## src/rtl/ff_arb_pkg.sv

```systemverilog
// Shared types and helpers for the ff_write_arbiter slice: FSM state encoding,
// default sizing and the rotating-priority winner search.
package ff_arb_pkg;

  localparam int unsigned N_DEF = 4;
  localparam int unsigned W_DEF = 8;
  localparam int unsigned MAX_N = 8;
  localparam int unsigned IDX_W = 3;

  typedef enum logic [1:0] {
    IDLE    = 2'd0,
    GRANT   = 2'd1,
    RELEASE = 2'd2
  } state_e;

  // Returns the first set request at or after ptr, wrapping modulo n.
  // A constant n lets synthesis unroll this into a small priority mux.
  function automatic int unsigned rr_pick(input logic [MAX_N-1:0] req,
                                          input int unsigned      ptr,
                                          input int unsigned      n);
    int unsigned idx;
    logic        found;
    rr_pick = 0;
    found   = 1'b0;
    for (int unsigned k = 0; k < MAX_N; k++) begin
      idx = (ptr + k) % n;
      if (k < n && !found && req[idx[IDX_W-1:0]]) begin
        rr_pick = idx;
        found   = 1'b1;
      end
    end
  endfunction

endpackage

```

## src/rtl/ff_write_arbiter_reg.sv

```systemverilog
// Enable-gated shared storage register with complement output.
// Priority: synchronous reset, then enable, then hold.
module ff_en_reg #(
  parameter int unsigned W = 8
) (
  input  logic         clk,
  input  logic         reset,
  input  logic         en,
  input  logic [W-1:0] d,
  output logic [W-1:0] q,
  output logic [W-1:0] q_n
);

  // NOTE: sequential state is updated with <= so every flop samples pre-edge values.
  always_ff @(posedge clk) begin
    if (reset)   q <= '0;
    else if (en) q <= d;
  end

  assign q_n = ~q;

endmodule

```

## src/rtl/ff_write_arbiter.sv

```systemverilog
// Round-robin write arbiter owning the shared ff_en_reg's D and en.
// Define FF_ARB_FIXED_PRIO_EN for fixed lowest-index-wins priority.
module ff_write_arbiter
  import ff_arb_pkg::*;
#(
  parameter int unsigned N = N_DEF,
  parameter int unsigned W = W_DEF
) (
  input  logic           clk,
  input  logic           reset,
  input  logic [N-1:0]   req,
  input  logic [N*W-1:0] wr_data,
  output logic [N-1:0]   grant,
  output logic [N-1:0]   ack,
  output logic           busy,
  output logic [W-1:0]   q,
  output logic [W-1:0]   q_n
);

  localparam int unsigned ID_W = (N > 1) ? $clog2(N) : 1;

  state_e            state, state_nxt;
  logic              load, commit;
  logic [ID_W-1:0]   id, win, ptr;
  logic [W-1:0]      data_lat;
  logic [MAX_N-1:0]  req_ext;
  logic [N-1:0]      id_onehot;

  assign req_ext = MAX_N'(req);
  assign win     = ID_W'(rr_pick(req_ext, 32'(ptr), N));

`ifdef FF_ARB_FIXED_PRIO_EN
  assign ptr = '0;
`else
  logic [ID_W-1:0] rr_ptr;

  always_ff @(posedge clk) begin
    if (reset)       rr_ptr <= '0;
    else if (commit) rr_ptr <= (id == ID_W'(N-1)) ? '0 : id + ID_W'(1);
  end

  assign ptr = rr_ptr;
`endif

  always_ff @(posedge clk) begin
    if (reset) state <= IDLE;
    else       state <= state_nxt;
  end

  // NOTE: every always_comb output gets a default first so no latch is inferred.
  always_comb begin
    state_nxt = state;
    load      = 1'b0;
    commit    = 1'b0;
    unique case (state)
      IDLE: begin
        if (|req) begin
          load      = 1'b1;
          state_nxt = GRANT;
        end
      end
      GRANT: begin
        // A reset landing in GRANT discards the write and suppresses the ack.
        commit    = !reset;
        state_nxt = RELEASE;
      end
      RELEASE: state_nxt = IDLE;
      default: state_nxt = IDLE;
    endcase
  end

  always_ff @(posedge clk) begin
    if (reset) begin
      id       <= '0;
      data_lat <= '0;
    end else if (load) begin
      id       <= win;
      data_lat <= wr_data[win*W +: W];
    end
  end

  assign id_onehot = N'(1) << id;
  assign grant     = commit ? id_onehot : '0;
  assign ack       = commit ? id_onehot : '0;
  assign busy      = (state != IDLE);

  ff_en_reg #(.W(W)) u_reg (
    .clk   (clk),
    .reset (reset),
    .en    (commit),
    .d     (data_lat),
    .q     (q),
    .q_n   (q_n)
  );

endmodule

```

## config.mk

```make
export PLATFORM = ihp-sg13g2
export DESIGN_NAME = ff_write_arbiter
export DESIGN_NICKNAME = d
export VERILOG_FILES = /design/src/rtl/ff_arb_pkg.sv /design/src/rtl/ff_write_arbiter_reg.sv /design/src/rtl/ff_write_arbiter.sv
export SDC_FILE = /design/constraint.sdc
export NUM_CORES = 1
export LEC_CHECK = 0
export BUFFER_PORTS_ARGS = -buffer_cell sg13g2_buf_2
export CELL_PAD_IN_SITES_DETAIL_PLACEMENT = 2
export CELL_PAD_IN_SITES_GLOBAL_PLACEMENT = 2
export CORE_MARGIN = 22
export CORE_UTILIZATION = 30
export CTS_CLUSTER_DIAMETER = 50
export DETAILED_ROUTE_END_ITERATION = 7
export GPL_ROUTABILITY_DRIVEN = 0
export GPL_TIMING_DRIVEN = 0
export PLACE_DENSITY = 0.93
export SLEW_MARGIN = 30
export SYNTH_ARGS = -nofsm -noshare
export SYNTH_HDL_FRONTEND = slang
export SYNTH_SLANG_ARGS = --single-unit
```

## constraint.sdc

```tcl
create_clock -name clk -period 3.5 [get_ports clk]
set_input_delay 0.875 -clock clk [delete_from_list [all_inputs] [get_ports clk]]
set_output_delay 0.875 -clock clk [all_outputs]
set_load 0.005 [all_outputs]
```

## ihp-sg13g2_excerpts/config.mk

```make
# Excerpt of ihp-sg13g2/config.mk
# A value set with ?= is a default, which the design's own settings replace.
export DONT_USE_CELLS += \
sg13g2_lgcp_1 \
sg13g2_sighold \
sg13g2_slgcp_1 \
sg13g2_dfrbp_2
export CORE_MARGIN ?= 17.5
export PLACE_DENSITY ?= 0.65
export MIN_ROUTING_LAYER    ?= Metal2
export MAX_ROUTING_LAYER    ?= Metal5
```

## ihp-sg13g2_excerpts/tech.lef

```lef
# Excerpt of ihp-sg13g2/lef/sg13g2_tech.lef
LAYER Metal2
  TYPE ROUTING ;
  DIRECTION VERTICAL ;
  PITCH 0.48 ;
  WIDTH 0.20 ;
END Metal2
LAYER Metal3
  TYPE ROUTING ;
  DIRECTION HORIZONTAL ;
  PITCH 0.42 ;
  WIDTH 0.20 ;
END Metal3
LAYER Metal4
  TYPE ROUTING ;
  DIRECTION VERTICAL ;
  PITCH 0.48 ;
  WIDTH 0.20 ;
END Metal4
LAYER Metal5
  TYPE ROUTING ;
  DIRECTION HORIZONTAL ;
  PITCH 0.42 ;
  WIDTH 0.20 ;
END Metal5
# Excerpt of ihp-sg13g2/lef/sg13g2_stdcell.lef
SITE CoreSite
  CLASS CORE ;
  SIZE 0.48 BY 3.78 ;
END CoreSite
```

## ihp-sg13g2_excerpts/setRC.tcl

```tcl
# Excerpt of ihp-sg13g2/setRC.tcl
# Resistance in kohm and capacitance in pF, per um of wire. Final timing uses extracted values instead.
set_layer_rc -layer Metal2 -resistance 2.53519E-03 -capacitance 1.69121E-04
set_layer_rc -layer Metal3 -resistance 1.54329E-03 -capacitance 1.82832E-04
set_layer_rc -layer Metal4 -resistance 6.31424E-04 -capacitance 1.66454E-04
set_layer_rc -layer Metal5 -resistance 6.84051E-04 -capacitance 8.57431E-05
set_wire_rc -signal -resistance 2.07259E-03 -capacitance 1.73072E-04
set_wire_rc -clock -resistance 2.48603E-03 -capacitance 1.44812E-04
```

## ihp-sg13g2_excerpts/cells.lib

```liberty
/* Parts of the Liberty data used for synthesis and timing (excerpt, values as in the source). It
   holds, for a selection of cell families, the type with the most instances after synthesis (run
   1). It also covers part of the worst setup path after synthesis (run 1). Delay tables are given
   for some arcs of that path, cut to the rows and columns near its slews and loads. Other cells,
   attributes and tables are omitted. */
/* ihp-sg13g2/lib/sg13g2_stdcell_typ_1p20V_25C.lib */
library (sg13g2_stdcell_typ_1p20V_25C) {
  delay_model : table_lookup;
  capacitive_load_unit (1,pf);
  leakage_power_unit : "1pW";
  time_unit : "1ns";
  voltage_unit : "1V";
  nom_temperature : 25;
  nom_voltage : 1.2;
  operating_conditions (sg13g2_stdcell_typ_1p20V_25C) {
    process : 1;
    temperature : 25;
    voltage : 1.2;
  }
  lu_table_template (TIMING_DELAY_7x7ds1) {
    variable_1 : input_net_transition;
    variable_2 : total_output_net_capacitance;
  }
  cell (sg13g2_a21oi_1) {
    area : 9.072;
    cell_leakage_power : 114.477;
    pin (Y) {
      direction : "output";
      function : "!((A1*A2)+B1)";
      max_capacitance : 0.3;
    }
    pin (A1) {
      direction : "input";
      capacitance : 0.00301392;
    }
    pin (A2) {
      direction : "input";
      capacitance : 0.00304949;
    }
    pin (B1) {
      direction : "input";
      capacitance : 0.00287829;
    }
  }
  cell (sg13g2_buf_1) {
    area : 7.2576;
    pin (X) {
      direction : "output";
      function : "A";
      max_capacitance : 0.3;
      timing () {
        related_pin : "A";
        timing_sense : positive_unate;
        timing_type : combinational;
        cell_rise (TIMING_DELAY_7x7ds1) {
          index_1 ("0.174, 0.3294, 0.6408");
          index_2 ("0.001, 0.0234");
          values ( \
            "0.103788, 0.170779", \
            "0.132908, 0.202704", \
            "0.172056, 0.249008" \
          );
        }
      }
    }
    pin (A) {
      direction : "input";
      capacitance : 0.00226339;
    }
  }
  cell (sg13g2_buf_4) {
    area : 14.5152;
    pin (X) {
      direction : "output";
      function : "A";
      max_capacitance : 1.2;
      timing () {
        related_pin : "A";
        timing_sense : positive_unate;
        timing_type : combinational;
        cell_fall (TIMING_DELAY_7x7ds1) {
          index_1 ("0.0186, 0.0966, 0.174");
          index_2 ("0.001, 0.0936");
          values ( \
            "0.0624446, 0.126646", \
            "0.0998451, 0.165055", \
            "0.124525, 0.191821" \
          );
        }
      }
    }
    pin (A) {
      direction : "input";
      capacitance : 0.00370215;
    }
  }
  cell (sg13g2_dfrbpq_1) {
    area : 48.9888;
    cell_leakage_power : 510.516;
    pin (Q) {
      direction : "output";
      function : "IQ";
      max_capacitance : 0.3;
    }
    pin (CLK) {
      direction : "input";
      capacitance : 0.00276968;
    }
    pin (D) {
      direction : "input";
      capacitance : 0.00141962;
    }
    pin (RESET_B) {
      direction : "input";
      capacitance : 0.00508666;
    }
    ff (IQ,IQN) {
      clear : "RESET_B'";
      clocked_on : "CLK";
      next_state : "D";
    }
  }
  cell (sg13g2_nand2_1) {
    area : 7.2576;
    cell_leakage_power : 81.2456;
    pin (Y) {
      direction : "output";
      function : "!(A*B)";
      max_capacitance : 0.3;
    }
    pin (A) {
      direction : "input";
      capacitance : 0.00288593;
    }
    pin (B) {
      direction : "input";
      capacitance : 0.00297812;
    }
  }
  cell (sg13g2_nor4_1) {
    area : 10.8864;
    pin (Y) {
      direction : "output";
      function : "!(A+B+C+D)";
      max_capacitance : 0.3;
      timing () {
        related_pin : "C";
        timing_sense : negative_unate;
        timing_type : combinational;
        cell_rise (TIMING_DELAY_7x7ds1) {
          index_1 ("0.0186, 0.0966");
          index_2 ("0.001, 0.0234");
          values ( \
            "0.0976314, 0.364548", \
            "0.121566, 0.390387" \
          );
        }
      }
    }
    pin (A) {
      direction : "input";
      capacitance : 0.00298675;
    }
    pin (B) {
      direction : "input";
      capacitance : 0.003003;
    }
    pin (C) {
      direction : "input";
      capacitance : 0.00297233;
    }
    pin (D) {
      direction : "input";
      capacitance : 0.00283259;
    }
  }
}
```

### Word level (Yosys, flattened, before mapping)

Cells that the tools add are included.

| storage, ports and cells | value |
|---|---|
| logic and storage cells | 51 |
| register bits | 22 |
| bits in latches | 0 |
| memories kept | 0 |
| RAM bits | 0 |
| memory bits (read-only) | 0 |

| cells by class | value |
|---|---|
| muxes and demuxes | 22 |
| $lt $le $gt $ge | 4 |
| multiply operators | 0 |
| reduce and logical (&&, ||, !) cells | 10 |
| shifts and indexed selects | 2 |
| divide/modulo/power cells | 0 |
| bitwise operators | 1 |
| equality and inequality tests | 3 |
| add/subtract/negate cells | 4 |

Operators with widths:

| kind | number |
|---|---|
| 32-bit by 6-bit variable part select with 8-bit output | 1 |
| 2-bit by 4-bit < comparator with 1-bit output, second input constant | 4 |
| 2-bit two-way mux | 6 |
| 1-bit two-way mux | 10 |
| 1-bit binary-select mux with 2-bit select | 4 |
| 8-bit NOT | 1 |
| 2-bit by 1-bit adder with 2-bit output, second input constant | 2 |
| 2-bit adder, second input constant | 2 |
| 1-bit zero test | 4 |
| 4-bit two-way mux | 1 |
| 2-bit one-hot mux with 2 select lines | 1 |
| 4-bit OR reduction | 1 |
| 1-bit by 2-bit left shift with 4-bit output, first input constant | 1 |
| 1-bit logical AND | 3 |
| 2-bit by 1-bit == test with 1-bit output, second input constant | 1 |
| 2-bit == test, second input constant | 1 |
| 2-bit zero test | 1 |
| 2-bit inequality test, second input constant | 1 |
| 2-bit nonzero test | 1 |

### Logic depth before layout (Yosys ltp)

Gate-level depths: netlist (run 1).

| logic depth | value |
|---|---|
| word-level depth | 13 |
| mapped depth | 8 |
| mapped depth without buffers | 6 |

### Cells and area by module

Synthesis (run 1) repeated with hierarchy kept, for this count alone.

| unflattened totals | value |
|---|---|
| cell total of the unflattened synthesis | 143 |
| area total of the unflattened synthesis | 2,356.7 sq um |

By module, submodules not included:

| module | cells each | area an instance (sq um) | instances |
|---|---|---|---|
| ff_write_arbiter | 101 | 1,687.2 | 1 |
| ff_en_reg | 42 | 669.5 | 1 |

### Least setup slack after synthesis (run 1)

Ideal clock, no wire load.

| timing | value |
|---|---|
| kind | input -> output |
| start point | in reset |
| end point | out grant[0] |
| arrival | 1.247 ns |
| slack | 1.378 ns |
| cell stages on the path | 3 |
| path buffers | 2 |
| required time | 2.625 ns |
| cells stage by stage | buf_4 -> nor4_1 -> buf_1 |

| on the way | value |
|---|---|
| longest elaborated chain between the ends | 3 |

Ends and longest elaborated chain:

| what | RTL line | RTL |
|---|---|---|
| from (decl) | ff_write_arbiter.sv:10 | `input logic reset,` |
| 1-bit zero test | ff_write_arbiter.sv:64 | `commit = !reset;` |
| 1-bit two-way mux | ff_write_arbiter.sv:55 | `unique case (state)` |
| 4-bit two-way mux | - |  |
| to (decl) | ff_write_arbiter.sv:13 | `output logic [N-1:0] grant,` |

No other way between the ends.

### Final worst setup path (run 1)

| timing | value |
|---|---|
| start point | in reset |
| end point | out grant[1] |

| on the way | value |
|---|---|
| longest elaborated chain between the ends | 3 |

Ends and longest elaborated chain:

| what | RTL line | RTL |
|---|---|---|
| 1-bit zero test | ff_write_arbiter.sv:64 |  |
| 1-bit two-way mux | ff_write_arbiter.sv:55 |  |
| 4-bit two-way mux | ff_write_arbiter.sv:83 | `assign grant = commit ? id_onehot : '0;` |

No other way between the ends.

### The excerpt's cells in the synthesized netlist (run 1)

Cells by type:

| library cell | number | area (sq um) |
|---|---|---|
| nand2_1 | 35 | 254.0 |
| dfrbpq_1 | 22 | 1,077.8 |
| a21oi_1 | 13 | 117.9 |
| buf_1 | 7 | 50.8 |
| nor4_1 | 5 | 54.4 |
| buf_4 | 3 | 43.5 |
| types not in the excerpt (18) | 60 | 736.3 |
| all cells | 145 | 2,334.8 |

### Cell delays on the worst setup path before layout (run 1)

Ideal clock, no wire load.

| start of the path | value |
|---|---|
| kind | input -> output |
| arrival at the input port | 0.8750 ns |

Arcs:

| library cell | pins | edges | input slew (ns) | load capacitance (pF) | arc delay (ns) | output arrival (ns) |
|---|---|---|---|---|---|---|
| buf_4 | A->X | fall->fall | 0.0000 | 0.0316 | 0.0747 | 0.9497 |
| nor4_1 | C->Y | fall->rise | 0.0382 | 0.0073 | 0.1788 | 1.1284 |
| buf_1 | A->X | rise->rise | 0.1883 | 0.0050 | 0.1185 | 1.2469 |

| end of the path | value |
|---|---|
| arrival | 1.2469 ns |
| required time | 2.6250 ns |
| slack | 1.3781 ns |

==> summary.md, run 1 <==
| Metric | Value |
|---|---|
| Metal2 WL | `3680 um` |
| IO Count | `63` |
| Vias in the first global route | `1347` |
| Flop-to-flop setup slack | `1.97 ns` |
| Setup TNS | `0 ns` |
| Synth top area share | `0.462` |
| Maximum buffer depth of the clock tree | `2` |
| CTS sink count | `22` |
| Area of the multi-input gates | `0.00104 mm^2` |
| Yosys Warn Count | `1` |
| Reg clk slew, reported paths | `0.04 ns` |
| CTS root buffer | `buf_4` |
| Final nets | `277` |
| Required time worst endpoint | `2.62 ns` |
| Antenna violations before repair | `0` |
| GR Overflow Total | `0` |
| I/O Buffers | `61` |
| Die area | `0.0175 mm^2` |
| Worst Tran Pin Value | `0.245 ns` |
| Crit path launch type | `primary input` |
| Worst slew margin | `0.902` |
| Largest net degree at the start of global routing | `9` |
| Initial core utilization | `0.306` |
| Total GRT Usage | `0.0508` |
| # hold bufs at CTS | `0` |
| Metal4 wire len | `10 um` |
| Seq/Total Area, Yosys | `0.462` |
| Detailed Route Iter0 Violations | `32` |
| Mapped Avg Cell Area | `16.1 um^2` |
| Setup Viol. Count Final | `0` |
| Worst setup EP type | `primary output` |
| DR pass1 iterations | `4` |
| Vias per cell | `5.00` |
| Core Rows | `23` |
| Post-cts resize count | `0` |
| Storage cell area | `0.00108 mm^2` |
| Die Span Y | `132 um` |
| Mapped Area | `0.00234 mm^2` |
| Max Clock Freq | `0.418 GHz` |
| Worst-path fanout max | `8` |
| Drt wl/cell | `26.5 um` |
| Antenna Nets Post-Route | `0` |
| Period minus WS final | `2.39 ns` |
| Total power | `0.607 mW` |
| Leak | `289 nW` |
| Crit path arrival time | `1.52 ns` |
| Simple-Gate Fraction of Synth Area | `0.196` |
| Yosys reg bits | `22` |
| Max Cap Viol | `0` |
| Share of cells above drive strength 1 | `0.339` |
| H-tree Lvls | `2` |
| Mux cell area share after synthesis | `0.138` |
| Status | `complete, no violations` |
| Die W | `132 um` |
| Power Dens Cells | `192 mW/mm^2` |
| Synth top area cells | `dfrbpq_1, nand2_1, mux2_1` |
| Max-fanout violation count | `0` |
| Synth top cells by count | `nand2_1, dfrbpq_1, a21oi_1` |
| Later-pin clock latency in the skew report | `0.19 ns` |
| Final Hold Fails | `0` |
| Top_reg_cell synth | `dfrbpq_1` |
| Area leader, netlist | `dfrbpq_1` |
| Slew Limit Fails | `0` |
| Via count | `1195` |
| Post-DP HPWL | `5350 um` |
| Cell variety after synth | `24` |
| Setup bufs post-CTS | `0` |
| Area growth, synth to finish | `35.4%` |
| DRC | `0` |
| RSZ-0062 raised after global routing | `no` |
| FILL cells | `533` |
| Total CTS buffers | `5` |
| WL final | `6340 um` |
| Most numerous cell in the Yosys netlist | `nand2_1` |
| Post-Syn Instances | `145` |
| First-pass GRT wire length | `9520 um` |
| Worst Skew | `0.00447 ns` |
| Placeable Area | `0.00764 mm^2` |
| CTS tree | `done` |
| Tap cells | `0` |
| Metal3 Routed Length | `2650 um` |
| Number of diodes | `0` |
| XOR/XNOR Fraction of Synth Area | `0.00622` |
| Type of the tightest min-delay check | `reg2reg` |
| Max rail drop VDD | `1.02 mV` |
| Largest family of logic cells by synthesized area | `simple AND/OR/NAND/NOR gates` |
| Final period util | `0.684` |
| Crit Path Class | `in2out` |
| Post-synthesis compound-gate area fraction | `0.106` |
==> logic make-up after synthesis <==
family                 after synthesis
AND/OR/NAND/NOR                     57
AO/OA/AOI/OAI                       24
buffers and inverters               23
flip-flops                          22
multiplexers                        17
XOR/XNOR                             1
other                                1
==> routing by layer <==
metal,GRT usage,share of wire,vias up
Metal5,0,0,-
Metal4,0,0.0016,0
Metal3,0.0730,0.42,7
Metal2,0.139,0.58,522
Metal1,-,-,666
==> worst max-delay path, cell delays in order <==
cell	delay, ns
buf_4	0.06
buf_1	0.15
nor4_1	0.22
buf_1	0.13
buf_2	0.08
==> worst paths after layout <==
path	startpoint	to	cells after the start
setup / recovery	reset	grant[1]	5
hold / removal	data_lat[2]	u_reg.q[2]	2
setup reg to reg	ptr[1]	data_lat[5]	8
hold reg to reg	data_lat[2]	u_reg.q[2]	2
==> where the power goes <==
group          switching, mW  internal [mW]
clock                 0.0563         0.0544
combinational         0.0524         0.0610
sequential            0.0113          0.372
total                  0.120          0.487
==> cell type report <==
| cell class | count | share of cell area |
|---|---|---|
| Buffer | 11 | 0.0442 |
| Clock buffer | 5 | 0.0230 |
| Clock inverter | 2 | 0.00344 |
| Inverter | 12 | 0.0224 |
| Multi-Input combinational cell | 99 | 0.329 |
| Sequential cell | 22 | 0.341 |
| Tie cell | 22 | 0.0505 |
| Timing Repair Buffer | 66 | 0.187 |
==> flip-flops by register name, summed over array words and instances, names as in the netlist <==
signal    cells
data_lat      8
state         2
u_reg.q       8
ptr           2
id            2
==> per-stage QoR <==
step | worst slack, ns | hold WS (ns) | area (um^2) | std cells | util
6_report | 1.11 | 0.307 | 3160 | 239 | 0.414
5_1_grt | 0.998 | 0.327 | 3160 | 239 | 0.414
4_1_cts | 1.09 | 0.309 | 3160 | 239 | 0.414
3_5_place_dp | 1.09 | 0.293 | 3080 | 232 | 0.403
3_3_place_gp | 1.29 | 0.290 | 3040 | 227 | 0.398
2_1_floorplan | 1.38 | 0.270 | 2490 | 166 | -
==> placed cells by master (no fill, tap or decap) <==
master / instances
buf_16: 1
nand2_1: 35
nor2b_2: 2
mux2_1: 10
nand2b_1: 1
nor2_1: 8
buf_2: 61
nor2b_1: 1
nor3_1: 2
nor2_2: 1
and2_1: 1
xor2_1: 1
buf_4: 8
a21oi_1: 13
or2_1: 1
inv_1: 13
nor4_1: 5
a221oi_1: 2
mux2_2: 7
a21o_1: 1
inv_4: 1
buf_1: 12
a22oi_1: 8
dfrbpq_1: 22
tiehi: 22
Power figures use the tool's default switching activity.
==> run 2, diff against run 1 <==
--- a/config.mk
+++ b/config.mk
@@ -9,12 +9,12 @@
 export CELL_PAD_IN_SITES_DETAIL_PLACEMENT = 2
 export CELL_PAD_IN_SITES_GLOBAL_PLACEMENT = 2
 export CORE_MARGIN = 22
-export CORE_UTILIZATION = 30
+export CORE_UTILIZATION = 27
 export CTS_CLUSTER_DIAMETER = 50
 export DETAILED_ROUTE_END_ITERATION = 7
 export GPL_ROUTABILITY_DRIVEN = 0
 export GPL_TIMING_DRIVEN = 0
-export PLACE_DENSITY = 0.93
+export PLACE_DENSITY = 0.89
 export SLEW_MARGIN = 30
 export SYNTH_ARGS = -nofsm -noshare
 export SYNTH_HDL_FRONTEND = slang
==> constraint.sdc (replaced) <==
create_clock -name clk -period 2.1 [get_ports clk]
set_input_delay 0.525 -clock clk [delete_from_list [all_inputs] [get_ports clk]]
set_output_delay 0.525 -clock clk [all_outputs]
set_load 0.005 [all_outputs]
==> run 2 against run 1 <==
Compared with the run above:
- global-route usage decreased by 0.49 points
- non-clock buffer count unchanged
- combinational power increased by 65%
- critical path depth increased by 1
- first-iteration DRC count increased by 6.3%
- flip-flop and latch count unchanged
==> summary.md, run 2 (synthesis gave the netlist of run 1 again) <==
| Metric | Value |
|---|---|
| Drt wl/cell | `26.2 um (-1.4%)` |
| Vias per cell | `4.96 (-0.84%)` |
| Metal3 Routed Length | `2780 um (+4.7%)` |
| Placeable Area | `0.00840 mm^2 (+10%)` |
| Worst setup EP type | `primary output` |
| Setup bufs post-CTS | `0 (unchanged)` |
| Net Sw Frac | `0.196 (-0.00180)` |
| FILL cells | `613 (+15%)` |
| Cell mode on critical path | `buf_1` |
| Combinational share of power | `0.186 (about the same)` |
| Type of the tightest min-delay check | `reg2reg` |
| Critical-path cell list | `nand2b_1, buf_1, buf_1, nor4_1, buf_1, buf_2` |
| Worst Skew | `0.00415 ns (-0.000324 ns)` |
| Worst Hold Depth | `2 (unchanged)` |
| First-pass GRT wire length | `9540 um (+0.23%)` |
| Switching power | `0.198 mW (+65%)` |
| Crit path launch type | `register` |
| DRC | `0 (unchanged)` |
| Die area | `0.0188 mm^2 (+7.4%)` |
| DR pass1 iterations | `4 (unchanged)` |
| Area growth, synth to finish | `35.4% (unchanged)` |
| Storage cell area | `0.00108 mm^2 (unchanged)` |
| Area post-placement | `0.00308 mm^2 (unchanged)` |
| Share of cells above drive strength 1 | `0.339 (unchanged)` |
| Later-pin clock latency in the skew report | `0.19 ns (about the same)` |
| Max stage delay on crit path | `0.19 ns (-0.03 ns)` |
| Clock share of power | `0.183 (about the same)` |
| Reg clk slew, reported paths | `0.05 ns (about the same)` |
| Worst Tran Pin Value | `0.232 ns (-0.0131 ns)` |
| Final period util | `0.838` |
| Total CTS buffers | `5 (unchanged)` |
| Period minus WS final | `1.76 ns` |
| RSZ-0062 raised after global routing | `no` |
| CTS sink count | `22 (unchanged)` |
| Power Dens Cells | `319 mW/mm^2 (+66%)` |
| Vias in the first global route | `1373 (+1.9%)` |
| FF-to-FF Start | `ptr[1]` |
| Via count | `1185 (-0.84%)` |
| Setup Viol. Count Final | `0 (unchanged)` |
| Power Internal | `0.811 mW (+67%)` |
| Slew Limit Fails | `0 (unchanged)` |
| Setup TNS | `0 ns (unchanged)` |
| Hold slack final | `0.299 ns (-0.00811 ns)` |
| Flop-to-flop setup slack | `0.59 ns (-1.38 ns)` |
| I/O Buffers | `61 (unchanged)` |
| Antenna violations before repair | `0 (unchanged)` |
| Reg2Reg Depth | `8 (unchanged)` |
| Status | `complete, no violations` |
| Area of the multi-input gates | `0.00104 mm^2 (unchanged)` |
| Metal4 wire len | `4 um (-60%)` |
| Max rail drop VDD | `5.33 mV (+420%)` |
| H-tree Lvls | `2 (unchanged)` |
| Required time worst endpoint | `1.57 ns (-1.05 ns)` |
| Max-fanout violation count | `0 (unchanged)` |
| Final Hold Fails | `0 (unchanged)` |
| WL final | `6250 um (-1.4%)` |
| CTS root buffer | `buf_4` |
| Antenna Nets Post-Route | `0 (unchanged)` |
| IO Count | `63 (unchanged)` |
| Maximum buffer depth of the clock tree | `2 (unchanged)` |
| RR Endpoint | `data_lat[5]` |
| Die Span Y | `137 um (+3.6%)` |
| Most frequent cells in the layout | `buf_2, nand2_1, dfrbpq_1, tiehi` |
| Crit Path Class | `reg2out` |
| Final instance area | `0.00316 mm^2 (unchanged)` |
| Hold Startpoint | `data_lat[3]` |
| Worst slew margin | `0.907 (+0.00522)` |
| Total GRT Usage | `0.0460 (-0.00486)` |
| Leak | `331 nW (+15%)` |
| Largest net degree at the start of global routing | `9 (unchanged)` |
| Detailed Route Iter0 Violations | `34 (+6.3%)` |
| Worst-path fanout max | `8 (unchanged)` |
| Post-cts resize count | `0 (unchanged)` |
| Crit path arrival time | `1.23 ns (-0.29 ns)` |
| Tap cells | `0 (unchanged)` |
| GR Overflow Total | `0 (unchanged)` |
| Final nets | `277 (unchanged)` |
| Non-Filler Instances | `239 (unchanged)` |
| Inst Count DP | `232 (unchanged)` |
| Metal2 WL | `3470 um (-5.7%)` |
| Slowest-stage cell, CP | `dfrbpq_1` |
| Seq pwr share | `0.632 (+0.002)` |
| Post-DP HPWL | `5270 um (-1.4%)` |
| Commonest non-fill, non-tap cell in the layout | `buf_2` |
| Number of diodes | `0 (unchanged)` |
| # hold bufs at CTS | `0 (unchanged)` |
| Registers with the most flip-flops | `data_lat: 8 flops, u_reg.q: 8 flops` |
| Die W | `137 um (+3.6%)` |
| CTS tree | `done` |
| Core Rows | `24 (+4.3%)` |
| Max Clock Freq | `0.568 GHz` |
| Initial core utilization | `0.278 (-0.0279)` |
| Worst-case hold path end point | `u_reg.q[3]` |
| Max Cap Viol | `0 (unchanged)` |
## run 2: cell counts in the layout (fill, tap and decap cells not counted)
Identical to the previous run, type by type.
## run 2: layout make-up
cell class / count / area share
multi-input cells: 99 / 0.329
tie cells: 22 / 0.0505
clock inverters: 2 / 0.00344
clock buffers: 5 / 0.0230
plain buffers: 11 / 0.0442
flip-flops and latches: 22 / 0.341
repair buffers: 66 / 0.187
inverters: 12 / 0.0224
## run 2: worst max path at each step
| stage | startpoint | to | cells past startpoint |
|---|---|---|---|
| 3_5_place_dp | req[2] | data_lat[5] | 9 |
| 6_report | state[1] | grant[2] | 6 |
| 2_1_floorplan | reset | grant[0] | 3 |
| 3_3_place_gp | req[0] | data_lat[5] | 8 |
| 4_1_cts | state[1] | grant[2] | 6 |
| 5_1_grt | state[1] | grant[1] | 6 |
## run 2: through the flow
stage / util / worst slack [ns] / power [mW]
after global routing: 0.376 / 0.220 / 1.05
after global placement: 0.362 / 0.534 / 0.825
after CTS: 0.376 / 0.322 / 1.02
final: 0.376 / 0.340 / 1.01
after floorplan: - / 0.678 / 0.759
after detailed placement: 0.366 / 0.274 / 0.835
## run 2: metal layers
| layer | track usage | part of all wire | vias to the layer above |
|---|---|---|---|
| Metal5 | 0 | 0 | - |
| Metal4 | 0 | 0.00064 | 0 |
| Metal3 | 0.0710 | 0.44 | 2 |
| Metal2 | 0.119 | 0.55 | 513 |
| Metal1 | - | - | 670 |
## run 2: power groups by stage
stage | clock network [mW] | logic (mW) | registers [mW]
3_3_place_gp | 0 | 0.180 | 0.644
3_5_place_dp | 0 | 0.189 | 0.646
6_report | 0.184 | 0.187 | 0.638
2_1_floorplan | 0 | 0.121 | 0.639
5_1_grt | 0.205 | 0.208 | 0.642
4_1_cts | 0.189 | 0.190 | 0.639
## run 2: worst max-delay path: cells and delay by family (launching register included)
family	cells	cell delay, ns
buffers and inverters	4	0.48
and+or+nand+nor	2	0.37
DFF	1	0.19
==> run 3, diff against run 2 <==
==> constraint.sdc (replaced) <==
create_clock -name clk -period 1.6 [get_ports clk]
set_input_delay 0.4 -clock clk [delete_from_list [all_inputs] [get_ports clk]]
set_output_delay 0.4 -clock clk [all_outputs]
set_load 0.005 [all_outputs]
==> run 3 against run 2 <==
Compared with the run above:
- flip-flop and latch count did not move
- non-clock buffer count grew 1
- core utilization up 0.52 points
- worst setup slack got worse by 0.21 ns
- largest cell class unchanged
- routed wire length increased by 0.40%
- hold slack got worse by 0.0014 ns
- power grew 32%
==> summary.md, run 3 (synthesis gave the netlist of run 1 again) <==
| Metric | Value |
|---|---|
| Placeable Area | `0.00840 mm^2 (unchanged)` |
| CTS root buffer | `buf_4` |
| Worst setup EP type | `primary output` |
| Power Internal | `1.07 mW (+32%)` |
| Core Rows | `24 (unchanged)` |
| Max Clock Freq | `0.681 GHz` |
| Leak | `329 nW (-0.55%)` |
| Setup Viol. Count Final | `0 (unchanged)` |
| Worst Skew | `0.00415 ns (+0.00000896 ns)` |
| I/O Buffers | `61 (unchanged)` |
| Later-pin clock latency in the skew report | `0.19 ns (about the same)` |
| Tap cells | `0 (unchanged)` |
| Registers with the most flip-flops | `data_lat: 8 flops, u_reg.q: 8 flops` |
| Type of the tightest min-delay check | `reg2reg` |
| FILL cells | `607 (-0.98%)` |
| Most frequent cells in the layout | `buf_2, nand2_1, dfrbpq_1, tiehi` |
| Worst Setup EP | `grant[3]` |
| Commonest non-fill, non-tap cell in the layout | `buf_2` |
| Post-DP HPWL | `5270 um (unchanged)` |
| Combinational share of power | `0.188 (+0.002)` |
| Share of cells above drive strength 1 | `0.358 (+0.0194)` |
| Switching power | `0.264 mW (+34%)` |
| Power Dens Cells | `416 mW/mm^2 (+30%)` |
| Crit path arrival time | `1.07 ns (-0.16 ns)` |
| DR pass1 iterations | `4 (unchanged)` |
| Critical-path cell list | `nand2b_1, buf_1, buf_2, nor4_1, buf_1, buf_2` |
| Number of diodes | `0 (unchanged)` |
| Clock share of power | `0.183 (about the same)` |
| Via count | `1194 (+0.76%)` |
| Worst Tran Pin Value | `0.227 ns (-0.00513 ns)` |
| Die Span Y | `137 um (unchanged)` |
| Crit Path Class | `reg2out` |
| Maximum buffer depth of the clock tree | `2 (unchanged)` |
| Worst-path fanout max | `8 (unchanged)` |
| # hold bufs at CTS | `0 (unchanged)` |
| Final period util | `0.918` |
| Reg clk slew, reported paths | `0.05 ns (about the same)` |
| Largest net degree at the start of global routing | `9 (unchanged)` |
| Reg2Reg Depth | `8 (unchanged)` |
| DRC | `0 (unchanged)` |
| Crit path launch type | `register` |
| Final instance area | `0.00320 mm^2 (+1.4%)` |
| Initial core utilization | `0.278 (unchanged)` |
| RSZ-0062 raised after global routing | `no` |
| Flop-to-flop setup slack | `0.19 ns (-0.40 ns)` |
| Area post-placement | `0.00308 mm^2 (unchanged)` |
| Seq pwr share | `0.629 (-0.003)` |
| Setup Slack @ Placement | `-0.101 ns (-0.375 ns)` |
| WL final | `6280 um (+0.40%)` |
| Non-Filler Instances | `240 (+0.42%)` |
| Area of the multi-input gates | `0.00107 mm^2 (+3.1%)` |
| FF-to-FF Start | `ptr[1]` |
| Antenna violations before repair | `0 (unchanged)` |
| Area growth, synth to finish | `37.2%` |
| Total CTS buffers | `5 (unchanged)` |
| Die area | `0.0188 mm^2 (unchanged)` |
| GR Overflow Total | `0 (unchanged)` |
| H-tree Lvls | `2 (unchanged)` |
| Vias in the first global route | `1379 (+0.44%)` |
| Total power | `1.33 mW (+32%)` |
| CTS sink count | `22 (unchanged)` |
| Final worst setup slack | `0.132 ns (-0.209 ns)` |
| Drt wl/cell | `26.2 um (about the same)` |
| Inst Count DP | `232 (unchanged)` |
| Max-fanout violation count | `0 (unchanged)` |
| Die W | `137 um (unchanged)` |
| Hold slack final | `0.297 ns (-0.00137 ns)` |
| Required time worst endpoint | `1.20 ns (-0.37 ns)` |
| Total GRT Usage | `0.0462 (+0.000212)` |
| Final nets | `278 (+0.36%)` |
| Antenna Nets Post-Route | `0 (unchanged)` |
| Slowest-stage cell, CP | `dfrbpq_1` |
| Detailed Route Iter0 Violations | `37 (+8.8%)` |
| Status | `complete, no violations` |
| IO Count | `63 (unchanged)` |
| Vias per cell | `4.98 (+0.34%)` |
| Final Hold Fails | `0 (unchanged)` |
| Worst slew margin | `0.909 (+0.00205)` |
| Period minus WS final | `1.47 ns` |
| First-pass GRT wire length | `9600 um (+0.60%)` |
| Max Cap Viol | `0 (unchanged)` |
| Storage cell area | `0.00108 mm^2 (unchanged)` |
| Net Sw Frac | `0.198 (+0.00242)` |
| CP startpoint | `state[1]` |
| Slew Limit Fails | `0 (unchanged)` |
| Max stage delay on crit path | `0.20 ns (about the same)` |
| CTS tree | `done` |
| Max rail drop VDD | `7.01 mV (+32%)` |
| RR Endpoint | `data_lat[5]` |
-- run 3: how the worst min path moves through the flow --
stage	end	slack (ns)	cells past startpoint	from
final	u_reg.q[3]	0.30	2	data_lat[3]
after global routing	u_reg.q[2]	0.32	2	data_lat[2]
after CTS	u_reg.q[3]	0.31	2	data_lat[3]
after detailed placement	u_reg.q[6]	0.29	2	data_lat[6]
after global placement	u_reg.q[6]	0.29	2	data_lat[6]
after floorplan	u_reg.q[2]	0.27	2	data_lat[2]
-- run 3: area by class of cell --
type                       instances  share of cell area
tie                               22              0.0498
sequential                        22               0.336
inverter                          12              0.0221
clock buffer                       5              0.0227
timing repair buffer              67               0.187
multi-input combinational         99               0.335
clock inverter                     2             0.00340
buffer                            11              0.0436
-- run 3: routing by layer --
layer | part of all wire | global-route usage | routed length [um]
Metal4 | 0.00064 | 0 | 4
Metal3 | 0.44 | 0.0710 | 2790
Metal2 | 0.56 | 0.120 | 3490
Metal5 | 0 | 0 | 0
-- run 3: power groups by stage --
stage / combinational (mW) / clock [mW] / sequential (mW)
after CTS: 0.252 / 0.248 / 0.839
final: 0.250 / 0.243 / 0.838
after global routing: 0.277 / 0.269 / 0.843
after global placement: 0.236 / 0 / 0.846
after floorplan: 0.159 / 0 / 0.838
after detailed placement: 0.248 / 0 / 0.848
-- run 3: per-stage QoR --
step / util / TNS (ns)
2_1_floorplan: - / 0
3_3_place_gp: 0.362 / 0
3_5_place_dp: 0.366 / -0.386
4_1_cts: 0.378 / 0
5_1_grt: 0.381 / 0
6_report: 0.381 / 0
-- run 3: repair_timing --
action | in CTS | in global routing
resized for setup | 1 | 4
endpoints found under the hold margin | 0 | 0
gates cloned | 0 | 0
setup buffers | 1 | 0
endpoints found under the setup margin | 4 | 5
-- run 3: worst max-delay path: cells and delay by family (launching register included) --
family                 cells  cell delay, ns
AND/OR/NAND/NOR            2            0.26
flip-flops                 1            0.20
buffers and inverters      4            0.41
